==> config.mk <==
export PLATFORM = asap7
export DESIGN_NAME = bird_ctrl
export DESIGN_NICKNAME = d
export VERILOG_FILES = /design/src/rtl/flappy_pkg.sv /design/src/rtl/tick_gen.sv /design/src/rtl/bird_ctrl.sv
export SDC_FILE = /design/constraint.sdc
export NUM_CORES = 1
export LEC_CHECK = 0
export ABC_AREA = 1
export BUFFER_PORTS_ARGS = -buffer_cell BUFx2_ASAP7_75t_R
export CORE_MARGIN = 2.5
export CORE_UTILIZATION = 35
export CORNER = BC
export CTS_BUF_LIST = BUFx8_ASAP7_75t_R
export DETAILED_ROUTE_END_ITERATION = 8
export PLACE_DENSITY = 0.52
export SLEW_MARGIN = 20
export SYNTH_ARGS = -nofsm -noshare
export SYNTH_HDL_FRONTEND = slang
export SYNTH_HIERARCHICAL = 1
export SYNTH_MINIMUM_KEEP_SIZE = 0
export SYNTH_SLANG_ARGS = --single-unit
==> constraint.sdc <==
# times in ps, capacitances in fF
create_clock -name clk -period 269 [get_ports clk]
set_input_delay 26.9 -clock clk [delete_from_list [all_inputs] [get_ports clk]]
set_output_delay 26.9 -clock clk [all_outputs]
set_load 1 [all_outputs]
==> src/rtl/flappy_pkg.sv <==
// rtl/flappy_pkg.sv - shared playfield constants and bird state type
package flappy_pkg;

  localparam int ROWS  = 16;
  localparam int ROW_W = $clog2(ROWS);

  typedef enum logic [1:0] {IDLE, RISE, FALL, DEAD} bird_state_t;

endpackage

==> src/rtl/tick_gen.sv <==
// rtl/tick_gen.sv - free-running motion step divider with synchronous clear
module tick_gen #(
  parameter int DIV = 12_500_000
) (
  input  logic clk,
  input  logic reset,
  input  logic clr,
  output logic step
);

  localparam int CW = (DIV > 1) ? $clog2(DIV) : 1;

  logic [CW-1:0] cnt;

  assign step = (cnt == CW'(DIV - 1));

  always_ff @(posedge clk or negedge reset) begin
    if (!reset) begin
      cnt <= '0;
    end else if (clr || step) begin
      cnt <= '0;
    end else begin
      cnt <= cnt + CW'(1);
    end
  end

endmodule

==> src/rtl/bird_ctrl.sv <==
// rtl/bird_ctrl.sv - bird motion FSM: flap rise, apex hover, gravity fall, death
module bird_ctrl #(
  parameter int ROWS      = flappy_pkg::ROWS,
  parameter int START_ROW = 8,
  parameter int TICK_DIV  = 12_500_000,
  parameter int FLAP_RISE = 3,
  localparam int ROW_W    = $clog2(ROWS)
) (
  input  logic             clk,
  input  logic             reset,
  input  logic             flap,
  input  logic             hit,
  output logic [ROW_W-1:0] bird_row,
  output logic [ROWS-1:0]  bird_col,
  output logic             alive,
  output logic             crash
);

  import flappy_pkg::*;

  localparam int RC_W = (FLAP_RISE > 1) ? $clog2(FLAP_RISE) : 1;

  bird_state_t       state, state_n;
  logic [ROW_W-1:0]  row_n, row_inc;
  logic [RC_W-1:0]   rise_cnt, rc_n;
  logic              crash_n;
  logic              clr;
  logic              step;

  tick_gen #(
    .DIV (TICK_DIV)
  ) u_tick (
    .clk   (clk),
    .reset (reset),
    .clr   (clr),
    .step  (step)
  );

  // Ceiling saturates silently; only the floor or a hit is fatal.
  assign row_inc  = (bird_row == ROW_W'(ROWS - 1)) ? bird_row : bird_row + ROW_W'(1);
  assign bird_col = ROWS'(1) << bird_row;
  assign alive    = (state != DEAD);

  always_ff @(posedge clk or negedge reset) begin
    if (!reset) begin
      state    <= IDLE;
      bird_row <= ROW_W'(START_ROW);
      rise_cnt <= '0;
      crash    <= 1'b0;
    end else begin
      state    <= state_n;
      bird_row <= row_n;
      rise_cnt <= rc_n;
      crash    <= crash_n;
    end
  end

  // Priority hit > flap > step; a flap restarts the step phase.
  always_comb begin
    state_n = state;
    row_n   = bird_row;
    rc_n    = rise_cnt;
    crash_n = crash;
    clr     = 1'b0;
    if (state != DEAD) begin
      if (hit) begin
        state_n = DEAD;
        crash_n = 1'b1;
      end else if (flap) begin
        state_n = RISE;
        row_n   = row_inc;
        rc_n    = RC_W'(FLAP_RISE - 1);
        clr     = 1'b1;
      end else if (step) begin
        case (state)
          RISE: begin
            if (rise_cnt != '0) begin
              row_n = row_inc;
              rc_n  = rise_cnt - RC_W'(1);
            end else begin
              state_n = FALL;
            end
          end
          FALL: begin
            if (bird_row != '0) begin
              row_n = bird_row - ROW_W'(1);
            end else begin
              state_n = DEAD;
              crash_n = 1'b1;
            end
          end
          default: ;
        endcase
      end
    end
  end

endmodule

After elaboration in Yosys (flattened, before gate mapping)
Cells that the tools add are included.
{"block": "totals", "out_inout_bits": 22, "ff_bits": 33, "input_bits": 4}
{"block": "classes", "bitwise_logic": 1, "n_eq_ne": 11, "shifts": 1, "add_sub_neg": 4, "n_reduce_logical": 15, "muxes": 25}
{"operator": "$add 24x1->24 const B", "count": 1}
{"operator": "$eq 24x24->1 const B", "count": 1}
{"operator": "$mux 24", "count": 1}
{"operator": "$mux 4", "count": 5}
{"operator": "$mux 2", "count": 9}
{"operator": "$shl 1x4->16 const A", "count": 1}
{"operator": "$reduce_and 5->1", "count": 3}
{"operator": "$reduce_bool 2->1", "count": 6}
{"operator": "$mux 1", "count": 8}
{"operator": "$ne 4x4->1 const B", "count": 2}
{"operator": "$pmux 4 s2", "count": 1}
{"operator": "$reduce_bool 4->1", "count": 2}
{"operator": "$ne 3x3->1 const B", "count": 2}
{"operator": "$reduce_and 6->1", "count": 1}
{"operator": "$reduce_bool 3->1", "count": 2}
{"operator": "$add 4x1->4 const B", "count": 1}
{"operator": "$eq 4x4->1 const B", "count": 1}
{"operator": "$ne 2x2->1 const B", "count": 2}
{"operator": "$pmux 2 s2", "count": 1}
{"operator": "$sub 4x1->4 const B", "count": 1}
{"operator": "$eq 2x1->1 const B", "count": 1}
{"operator": "$eq 2x2->1 const B", "count": 1}
{"operator": "$ne 2x1->1 const B", "count": 1}
{"operator": "$sub 2x1->2 const B", "count": 1}
{"operator": "other kinds (2)", "count": 2}

Logic depth before layout (Yosys ltp)
Gate-level depths: netlist of the first run.
{"block": "depth", "ltp_word": 6, "ltp_mapped": 10, "ltp_nobuf": 10}

Cells and area by module
The synthesis of the first run kept the hierarchy.
{"mod": "tick_gen", "instances": 1, "area_per_inst_um2": 24.771, "cells_each": 185}
{"mod": "bird_ctrl", "instances": 1, "area_per_inst_um2": 13.282, "cells_each": 113}

Least setup slack after synthesis of the first run
No wires, ideal clock.
{"block": "synth_timing", "path_type": "register to register", "from": "register u_tick.cnt[5]", "to": "register bird_row[1]", "n_path_buf": 0, "stages_incl_launch_ff": 10, "setup_ps": 15.0, "arrival_ps": 187.0, "path_slack_ps": 66.9, "t_required_ps": 254.0, "path_cell_list": "DFFASRHQNx1 -> AND2x2 -> AND4x1 -> AND4x1 -> OAI21x1 -> NOR2x1 -> NAND2x2 -> NOR2x2 -> INVx3 -> OAI21x1"}
{"block": "synth_via", "elab_chain_len": 3}
{"item": "start, declared", "line_no": "tick_gen.sv:13", "text": "logic [CW-1:0] cnt;"}
{"item": "start signal, assigned", "line_no": "tick_gen.sv:23", "text": "cnt <= cnt + CW'(1);"}
{"item": "$eq 24x24->1", "line_no": "tick_gen.sv:15", "text": "assign step = (cnt == CW'(DIV - 1));"}
{"item": "named net step", "line_no": "bird_ctrl.sv:28", "text": "logic step;"}
{"item": "$reduce_bool 2->1 (no line)"}
{"item": "$reduce_and 6->1 (no line)"}
{"item": "end signal, assigned", "line_no": "bird_ctrl.sv:47", "text": "bird_row <= ROW_W'(START_ROW);"}
{"item": "end signal, assigned", "line_no": "bird_ctrl.sv:52", "text": "bird_row <= row_n;"}
{"item": "end, declared", "line_no": "bird_ctrl.sv:13", "text": "output logic [ROW_W-1:0] bird_row,"}
The timed path passes the listed nets, and every way through them passes these cells.
A chain may end at the register's enable or synchronous reset.

Final worst setup path of the first run
{"block": "layout_timing", "from": "register bird_row[2]", "to": "output port bird_col[15]"}
{"block": "layout_via", "elab_chain_len": 1}
{"item": "$shl 1x4->16", "line_no": "bird_ctrl.sv:41", "text": "assign bird_col = ROWS'(1) << bird_row;"}
{"item": "end, declared", "line_no": "bird_ctrl.sv:14", "text": "output logic [ROWS-1:0] bird_col,"}
No other way between the ends.

==> qor.yml, run 1 <==
clk_pin_slew_ps: 11
worstReg2RegStart: "u_tick/cnt[10]$_DFF_PN0_"
post-route-min-period_ps: 224
layout_common_cells: "NOR2x1, INVx1, NAND2x1, DFFASRHQNx1, TIEHIx1"
fin_util_pct: 42.1
die_h_um: 15.4
cp-end-kind: "output pin"
avgViaCountPerCell: 5.77
maxCapViolCount: 0
path_class: "reg -> out"
dieArea_sq_um: 238
leakagePower_uw: 0.0212
numCtsBuffers: 5
synthSimpleGateAreaFrac_pct: 41.4
tns_ps: 0
yosysUniqueCellTypes: 27
synthToLayoutAreaGrowth_pct: 14.6
die-width_um: 15.4
crit_fanout: 10
rsz0062_at_grt: "false"
drv_slew: 0
synth_compound_area_share_pct: 13.6
worst_ep_required_time_ps: 242
grt_pass1_vias: 2314
clock_latency_ps: 37
htreeDepth: 2
post_cts_resize_count: 0
io_pins: 26
power_density_nw_per_um2: 18700
hpwlAfterDp_um: 560
ys_seq_area_share_pct: 32.9
portBuffers: 25
final_common_cell: "NOR2x1"
initial_utilization_pct: 36.7
clock_sinks: 33
rows: 37
drive_gt1_share_pct: 20.6
clock_path_buffers: 2
gp_congestion: 0.499
wl_um: 712
antenna_cells: 0
synth-adder-area-share_pct: 0
syn-cell-area_sq_um: 38.1
r2r-end: "bird_row[3]$_DFFE_PN1P_"
ys_ff_latch: 33
slew_headroom_pct: 61.7
ir_drop_mv: 5.72
period_share_pct: 83.4
root_buffer: "BUFx8"
setup_viol: 0
reg2reg_depth: 10
synth_comb_area_leader: "simple AND/OR/NAND/NOR gates"
track_usage_pct: 3.70
dr.pass1.iters: 2
grt_max_degree: 34
first_iter_violations: 25
hold_path_class: "in -> reg"
coreArea_sq_um: 104
critPathCapture: "bird_col[15]"
synthXorXnorAreaFrac_pct: 4.21
vias: 2476
reg2reg_slack_ps: 50
synth_cells: 298
synth_area_per_cell_sq_um: 0.128
start_kind: "register"
grt_pass1_wl_um: 1180
run_status: "finished clean"
fin_nets: 358
wl_per_cell_um: 1.66
drc: 0
timing.fmax_ghz: 4.45
hold_buffers: 0
hold_viol_final: 0
cts_setup_buffers: 0
crit_path_start: "bird_row[2]$_DFFE_PN0P_"
tightest_slew_ps: 123
yosysWarnings: 33
ant_nets: 0
cp.arrival_ps: 198
clock_skew_ps: 2.34
grt_overflow_total: 0
tritoncts: "built"
-- cell usage after synthesis (all sizes together) --
master     count  area share, %
NOR2          70             17
AND2          13            3.0
INV           40            4.8
DFFASRHQN     33             33
OAI21         20            6.1
NAND2         41             10
NAND3          8            3.4
OA211          1           0.31
AO21           8            1.8
XNOR2          4            1.7
OR2            2           0.46
AOI211         1           0.46
OA21           1           0.27
AOI21         15            4.6
XOR2           6            2.5
NOR3           8            3.7
AND4          11            3.0
BUF            9            2.9
TIEHI          2           0.23
AND3           5            1.1
-- critical path, stage by stage (launching register included) --
cell and delay [ps]:
DFFASRHQNx1 68, INVx3 22, NAND2x1 23, INVx1 13, NAND2x1 12, INVx1 8, BUFx2 15
-- area by class of cell --
| cell class | count | area (sq um) |
|---|---|---|
| sequential | 33 | 12.5 |
| clock inverter | 2 | 0.117 |
| tap | 74 | 2.16 |
| inverter | 40 | 1.82 |
| multi-input combinational | 214 | 22.5 |
| clock buffer | 6 | 1.05 |
| tie | 33 | 1.44 |
| fill | 555 | 60.0 |
| timing repair buffer | 27 | 2.00 |
-- metal layers --
layer	wire length, um	up-vias	part of all wire [%]	GRT usage [%]
M1	-	1011	-	-
M7	0	-	0	0
M3	343	60	48	7.10
M4	30	8	4.2	1.02
M5	10	0	1.4	0.774
M6	0	0	0	0
M2	328	1397	46	8.98
-- logic make-up (layout without fill, tap and decap cells) --
| kind of cell | count (synthesis) | after routing |
|---|---|---|
| AOI/OAI and AO/OA | 46 | 46 |
| xor gates and xnor gates | 10 | 10 |
| buffers and inverters | 49 | 75 |
| DFF | 33 | 33 |
| other | 2 | 33 |
| and+or+nand+nor | 158 | 158 |
-- how the worst min path moves through the flow --
stage / startpoint / end / cells past startpoint
final: flap / rise_cnt[0]$_DFFE_PN0P_ / 2
after floorplan: reset / bird_row[3]$_DFFE_PN1P_ / 0
after global placement: rise_cnt[1]$_DFFE_PN0P_ / rise_cnt[1]$_DFFE_PN0P_ / 1
after global routing: flap / rise_cnt[0]$_DFFE_PN0P_ / 2
after detailed placement: rise_cnt[1]$_DFFE_PN0P_ / rise_cnt[1]$_DFFE_PN0P_ / 1
after CTS: flap / rise_cnt[0]$_DFFE_PN0P_ / 2
-- where the power goes --
part	leakage [uW]	total (uW)	internal (uW)	switching [uW]
clock	0.000978	174	103	70.9
sequential	0.00355	259	192	67.6
combinational	0.0167	382	150	232
total	0.0212	815	445	370
-- state kept, by name, summed over array words and instances, names as in the netlist --
signal / cells
bird_row: 4
crash: 1
rise_cnt: 2
state: 2
u_tick/cnt: 24
-- per-stage QoR --
step	setup WS, ps	power [uW]	cell area (sq um)	instances	hold slack [ps]
2_1_floorplan	66.9	608	39.4	329	1.11
3_3_place_gp	58.3	649	42.5	421	39.6
3_5_place_dp	53.3	650	42.5	421	39.4
4_1_cts	44.3	825	43.6	429	6.85
5_1_grt	34.6	856	43.6	429	7.29
6_report	44.5	815	43.6	429	8.22
Note: power is estimated with default switching activity, not from simulation.
==> run 2, diff against run 1 <==
- PLACE_DENSITY: 0.52 -> 0.53
- clock period: 269 -> 192 ps (I/O delays scaled with it)
==> run 2 against run 1 <==
Compared with the run above:
- the flow now finishes with violations (negative setup slack)
- clock skew is 0.75 ps lower
- critical path depth is 4 higher
- first-iteration DRC count did not move
- clock power grew 22%
- worst hold slack got worse by 1.6 ps
- routed wire length increased by 3.4%
- via count rose by 8.8%
- register-to-register slack got worse by 56 ps
- worst setup slack got worse by 51 ps
- largest cell class unchanged
==> qor.yml, run 2 (synthesis results as in run 1) <==
run_status: "finished with violations"
violations: "negative setup slack"
wl_per_cell_um: 1.50
crit_fanout: 3
cpPeakStageDelay_ps: 44
ir_drop_mv: 10.2
tightest_slew_ps: 104
ant_nets: 0
cp_cell_sequence: "NOR2x1 > NAND2x1 > NOR2x1 > AND4x1 > OAI21x1 > NOR2x1 > NAND2x2 > BUFx6f > OAI21x1 > OAI21x1"
worst_slack_ps: -6.09
die_h_um: 15.4
largest_register_ffs: 24
grt_overflow_total: 0
start_kind: "register"
internal-power_uw: 702
layout_common_cells: "NOR2x1, BUFx3, NAND2x1"
wl_um: 736
power_density_nw_per_um2: 25200
hold_viol_final: 0
first_iter_violations: 25
initial_utilization_pct: 36.7
crit_cells: 10
final_common_cell: "NOR2x1"
vias: 2694
fin_nets: 421
regMostFlops: "u_tick/cnt"
grt_max_degree: 29
p_sw_uw: 543
clk_pin_slew_ps: 11
synthToLayoutAreaGrowth_pct: 30.0
die-width_um: 15.4
wl_m3_um: 365
seqPwrFrac_pct: 25.9
finish.instance_area_sq_um: 49.5
post-route-min-period_ps: 198
swShare_pct: 43.6
numCtsBuffers: 5
top_regs: "u_tick/cnt (24), bird_row (4)"
slew_headroom_pct: 67.4
antenna_cells: 0
dpl_cell_area_sq_um: 46.1
dr.pass1.iters: 3
maxCapViolCount: 0
path_class: "reg -> reg"
hpwlAfterDp_um: 616
drive_gt1_share_pct: 34.2
drc: 0
top_layer_used: "M5"
path_buf_inv: 1
coreArea_sq_um: 104
cp-end-kind: "register"
dieArea_sq_um: 238
io_pins: 26
wl_m4_um: 28
track_usage_pct: 3.81
clockPowerShare_pct: 17.1
avgViaCountPerCell: 5.48
drv_slew: 0
pre_cts_slack_ps: -4.31
grt_pass1_wl_um: 1210
hold_path_class: "in -> async"
gp_congestion: 0.508
clock_sinks: 33
clock_skew_ps: 1.58
drt-m2-wl_um: 328
rsz0062_at_grt: "true"
htreeDepth: 2
rows: 37
crit_family: "simple AND/OR/NAND/NOR gates"
period_share_pct: 103
clock_path_buffers: 2
worst_ep_required_time_ps: 214
fin_total_pwr_uw: 1250
grt_pass1_vias: 2570
timing.fmax_ghz: 5.05
portBuffers: 25
comb_power_share_pct: 56.9
tritoncts: "built"
slowest_stage: "DFFASRHQNx1"
reg2reg_depth: 10
cp.arrival_ps: 220
leakagePower_uw: 0.0294
clock_latency_ps: 36
root_buffer: "BUFx8"
setup_viol: 3
==> run 2: changes by cell type in the layout (fill, tap and decap cells not counted), sizes merged <==
cell  previous run  this run
BUF             33        95
INV             42        43
==> run 2: final timing paths <==
path | start | end | slack, ps
max reg2reg | u_tick/cnt[20]$_DFF_PN0_ | bird_row[1]$_DFFE_PN0P_ | -6
min in group clk | flap | rise_cnt[0]$_DFFE_PN0P_ | 12
max | u_tick/cnt[20]$_DFF_PN0_ | bird_row[1]$_DFFE_PN0P_ | -6
max in group asynchronous | reset | bird_row[3]$_DFFE_PN1P_ | 135
min reg2reg | rise_cnt[1]$_DFFE_PN0P_ | rise_cnt[1]$_DFFE_PN0P_ | 40
min | reset | u_tick/cnt[19]$_DFF_PN0_ | 7
==> run 2: metrics by stage <==
stage	setup TNS (ps)	util, %	instances	hold slack, ps
after floorplan	-51.6	-	329	-6.59
after global placement	-8.57	44.5	462	37.7
after detailed placement	-20.3	44.5	462	38.3
after CTS	-18.5	46.3	478	9.49
after global routing	-60.1	47.8	492	9.62
final	-16.9	47.8	492	6.65
==> run 2: worst register-to-register path, stage by stage, from the launching register on <==
cell and delay [ps]:
DFFASRHQNx1 44, NOR2x1 16, NAND2x1 16, NOR2x1 11, AND4x1 17, OAI21x1 11
NOR2x1 16, NAND2x2 20, BUFx6f 17, OAI21x1 9, OAI21x1 7
==> run 2: final cells by class <==
class | instances | area [sq um]
Clock inverter | 3 | 0.160
Fill cell | 583 | 54.1
Sequential cell | 33 | 12.5
Inverter | 40 | 1.90
Tie cell | 33 | 1.44
Clock buffer | 5 | 0.875
Multi-Input combinational cell | 214 | 22.6
Tap cell | 74 | 2.16
Timing Repair Buffer | 90 | 7.79
==> run 2: power groups by stage <==
stage                     registers [uW]  clock network [uW]  logic, uW
after floorplan                      320                   0        531
after global placement               327                   0        642
after detailed placement             328                   0        643
after CTS                            322                 218        664
after global routing                 327                 227        753
final                                323                 213        709
==> run 2: metal layers <==
layer / vias up / GRT usage [%]
M1: 1138 / -
M2: 1486 / 8.64
M3: 58 / 7.71
M4: 12 / 1.00
M5: 0 / 1.00
M6: 0 / 0
M7: - / 0
==> run 2: what timing repair did <==
item                       CTS  global route
pin swaps                   12            15
resized for setup            3             9
gates cloned                 0             1
setup endpoints to repair   13            36
setup buffers                6            13
hold buffers                 2             0
hold endpoints to repair     5             0
==> run 3, diff against run 2 <==
- ABC_AREA: 1 -> default
- GPL_TIMING_DRIVEN: default -> 0
- PLACE_DENSITY: 0.53 -> 0.54
- SYNTH_HIERARCHICAL: 1 -> default
- SYNTH_MINIMUM_KEEP_SIZE: 0 -> default
==> run 3 against run 2 <==
Compared with the run above:
- the flow finishes with violations (negative hold slack, negative setup slack)
- combinational power decreased by 66%
- clock-buffer cell count grew 1
- worst setup slack worse by 30 ps
- critical path type unchanged
- worst hold slack worse by 8.8 ps
- register-to-register slack lost 30 ps
- fmax decreased by 13%
==> qor.yml, run 3 <==
run_status: "finished with violations"
violations: "negative hold slack, negative setup slack"
timing.fmax_ghz: 4.38
synth_cells: 209
fin_nets: 306
syn-cell-area_sq_um: 29.2
ys_ff_latch: 33
clk_pin_slew_ps: 11
hold_viol_final: 2
yosysWarnings: 1
io_pins: 26
async_flop_share_pct: 100
hpwlAfterDp_um: 420
drv_slew: 0
worst_slack_ps: -36.3
avgViaCountPerCell: 6.01
clock_sinks: 33
grt_pass1_vias: 1882
regMostFlops: "u_tick.cnt"
tightest_slew_ps: 118
numCtsBuffers: 5
largest_register_ffs: 24
swShare_pct: 29.4
gp_congestion: 0.537
first_iter_violations: 45
fin_util_pct: 48.3
rows: 33
ant_nets: 0
coreArea_sq_um: 80.8
cp.arrival_ps: 251
start_kind: "register"
synth_area_per_cell_sq_um: 0.140
htreeDepth: 2
clock_path_buffers: 2
synthTopCellsByArea: "DFFASRHQNx1, AND3x1, NAND2x1"
die_h_um: 14.1
layout_common_cells: "AND3x1, DFFASRHQNx1, TIEHIx1, BUFx3, BUFx2"
holdWs_ps: -2.18
vias: 2217
clock_skew_ps: 2.10
post-route-min-period_ps: 228
worst_ep_required_time_ps: 215
power_density_nw_per_um2: 19100
leakagePower_uw: 0.0250
internal-power_uw: 528
tns_ps: -468
wl_per_cell_um: 1.62
slew_headroom_pct: 63.1
portBuffers: 25
antenna_cells: 0
grt_overflow_total: 0
drc: 0
grt_max_degree: 34
comb_power_share_pct: 32.3
clockPowerShare_pct: 32.0
yosysUniqueCellTypes: 30
hold_path_class: "in -> async"
die-width_um: 14.1
grt_pass1_wl_um: 946
ys_seq_area_share_pct: 42.8
seqPwrFrac_pct: 35.7
drive_gt1_share_pct: 38.6
synthToLayoutAreaGrowth_pct: 33.7
rsz0062_at_grt: "true"
crit_fanout: 4
period_share_pct: 119
yosys.area.top_type: "DFFASRHQNx1"
initial_utilization_pct: 36.1
track_usage_pct: 3.60
ir_drop_mv: 6.18
clock_latency_ps: 36
path_class: "reg -> reg"
p_sw_uw: 219
setup_viol: 29
pre_cts_slack_ps: -65.2
cp-end-kind: "register"
dieArea_sq_um: 200
root_buffer: "BUFx8"
synth_top_area_share_pct: 42.8
dr.pass1.iters: 2
synth_common_cells: "AND3x1, DFFASRHQNx1, NAND2x1"
maxCapViolCount: 0
tritoncts: "built"
top_regs: "u_tick.cnt (24), bird_row (4)"
wl_um: 599
synthFlopType: "DFFASRHQNx1"
hold_buffers: 0
-- run 3: layout make-up --
cell class	count	area [sq um]
Fill cell	447	41.8
Multi-Input combinational cell	151	15.6
Sequential cell	33	12.5
Timing Repair Buffer	57	4.97
Tap cell	66	1.92
Tie cell	33	1.44
Clock buffer	6	1.05
Buffer	8	0.831
Inverter	13	0.598
Clock inverter	2	0.117
-- run 3: layer usage --
layer,global-route usage (%),wire length [um]
M2,8.99,270
M3,6.52,277
M4,1.22,42
M5,0.777,9
M6,0,0
M7,0,0
-- run 3: repair_timing --
action | CTS | global route
setup endpoints to repair | 32 | 41
resized for setup | 11 | 17
hold endpoints to repair | 0 | 0
setup buffers | 17 | 13
pin swaps | 8 | 25
gates cloned | 1 | 1
-- run 3: critical path, stage by stage, from the launching register on --
cell and delay [ps]:
DFFASRHQNx1 46, OR5x1 38, OR4x2 37, BUFx6f 15, OR3x4 32, OR2x2 19
NAND2x1 8, AND3x1 19
-- run 3: path summary, 6_finish.rpt --
| path | from | end | slack, ps | cells past startpoint |
|---|---|---|---|---|
| hold / removal | reset | u_tick.cnt[3]$_DFF_PN0_ | -2 | 1 |
| setup / recovery | u_tick.cnt[3]$_DFF_PN0_ | u_tick.cnt[13]$_DFF_PN0_ | -36 | 7 |
| hold reg to reg | rise_cnt[1]$_DFFE_PN0P_ | rise_cnt[1]$_DFFE_PN0P_ | 43 | 1 |
| min in group clk | flap | rise_cnt[0]$_DFFE_PN0P_ | 7 | 3 |
| setup reg to reg | u_tick.cnt[3]$_DFF_PN0_ | u_tick.cnt[13]$_DFF_PN0_ | -36 | 7 |
| max in group asynchronous | reset | bird_row[3]$_DFFE_PN1P_ | 136 | 1 |
-- run 3: power by group through the flow --
stage | Clock (uW) | Sequential (uW) | Combinational (uW)
final | 239 | 267 | 241
after global routing | 254 | 269 | 254
after CTS | 244 | 267 | 203
after detailed placement | 0 | 278 | 168
after global placement | 0 | 279 | 167
after floorplan | 0 | 274 | 144
-- run 3: cell families (layout without fill, tap and decap cells) --
group | Yosys count | count (layout) | synth area share (%)
simple gates | 116 | 116 | 37.2
other cells | 1 | 33 | 0.150
xor+xnor | 5 | 5 | 2.75
compound gates | 30 | 30 | 11.9
flops | 33 | 33 | 42.8
buf+inv | 24 | 86 | 5.19
-- run 3: through the flow --
step                cells  cell area (sq um)  power (uW)
CTS                   358               37.6         714
finish                369               39.1         747
floorplan             241               30.6         418
detailed placement    332               34.4         446
global placement      332               34.4         446
global route          369               39.1         777
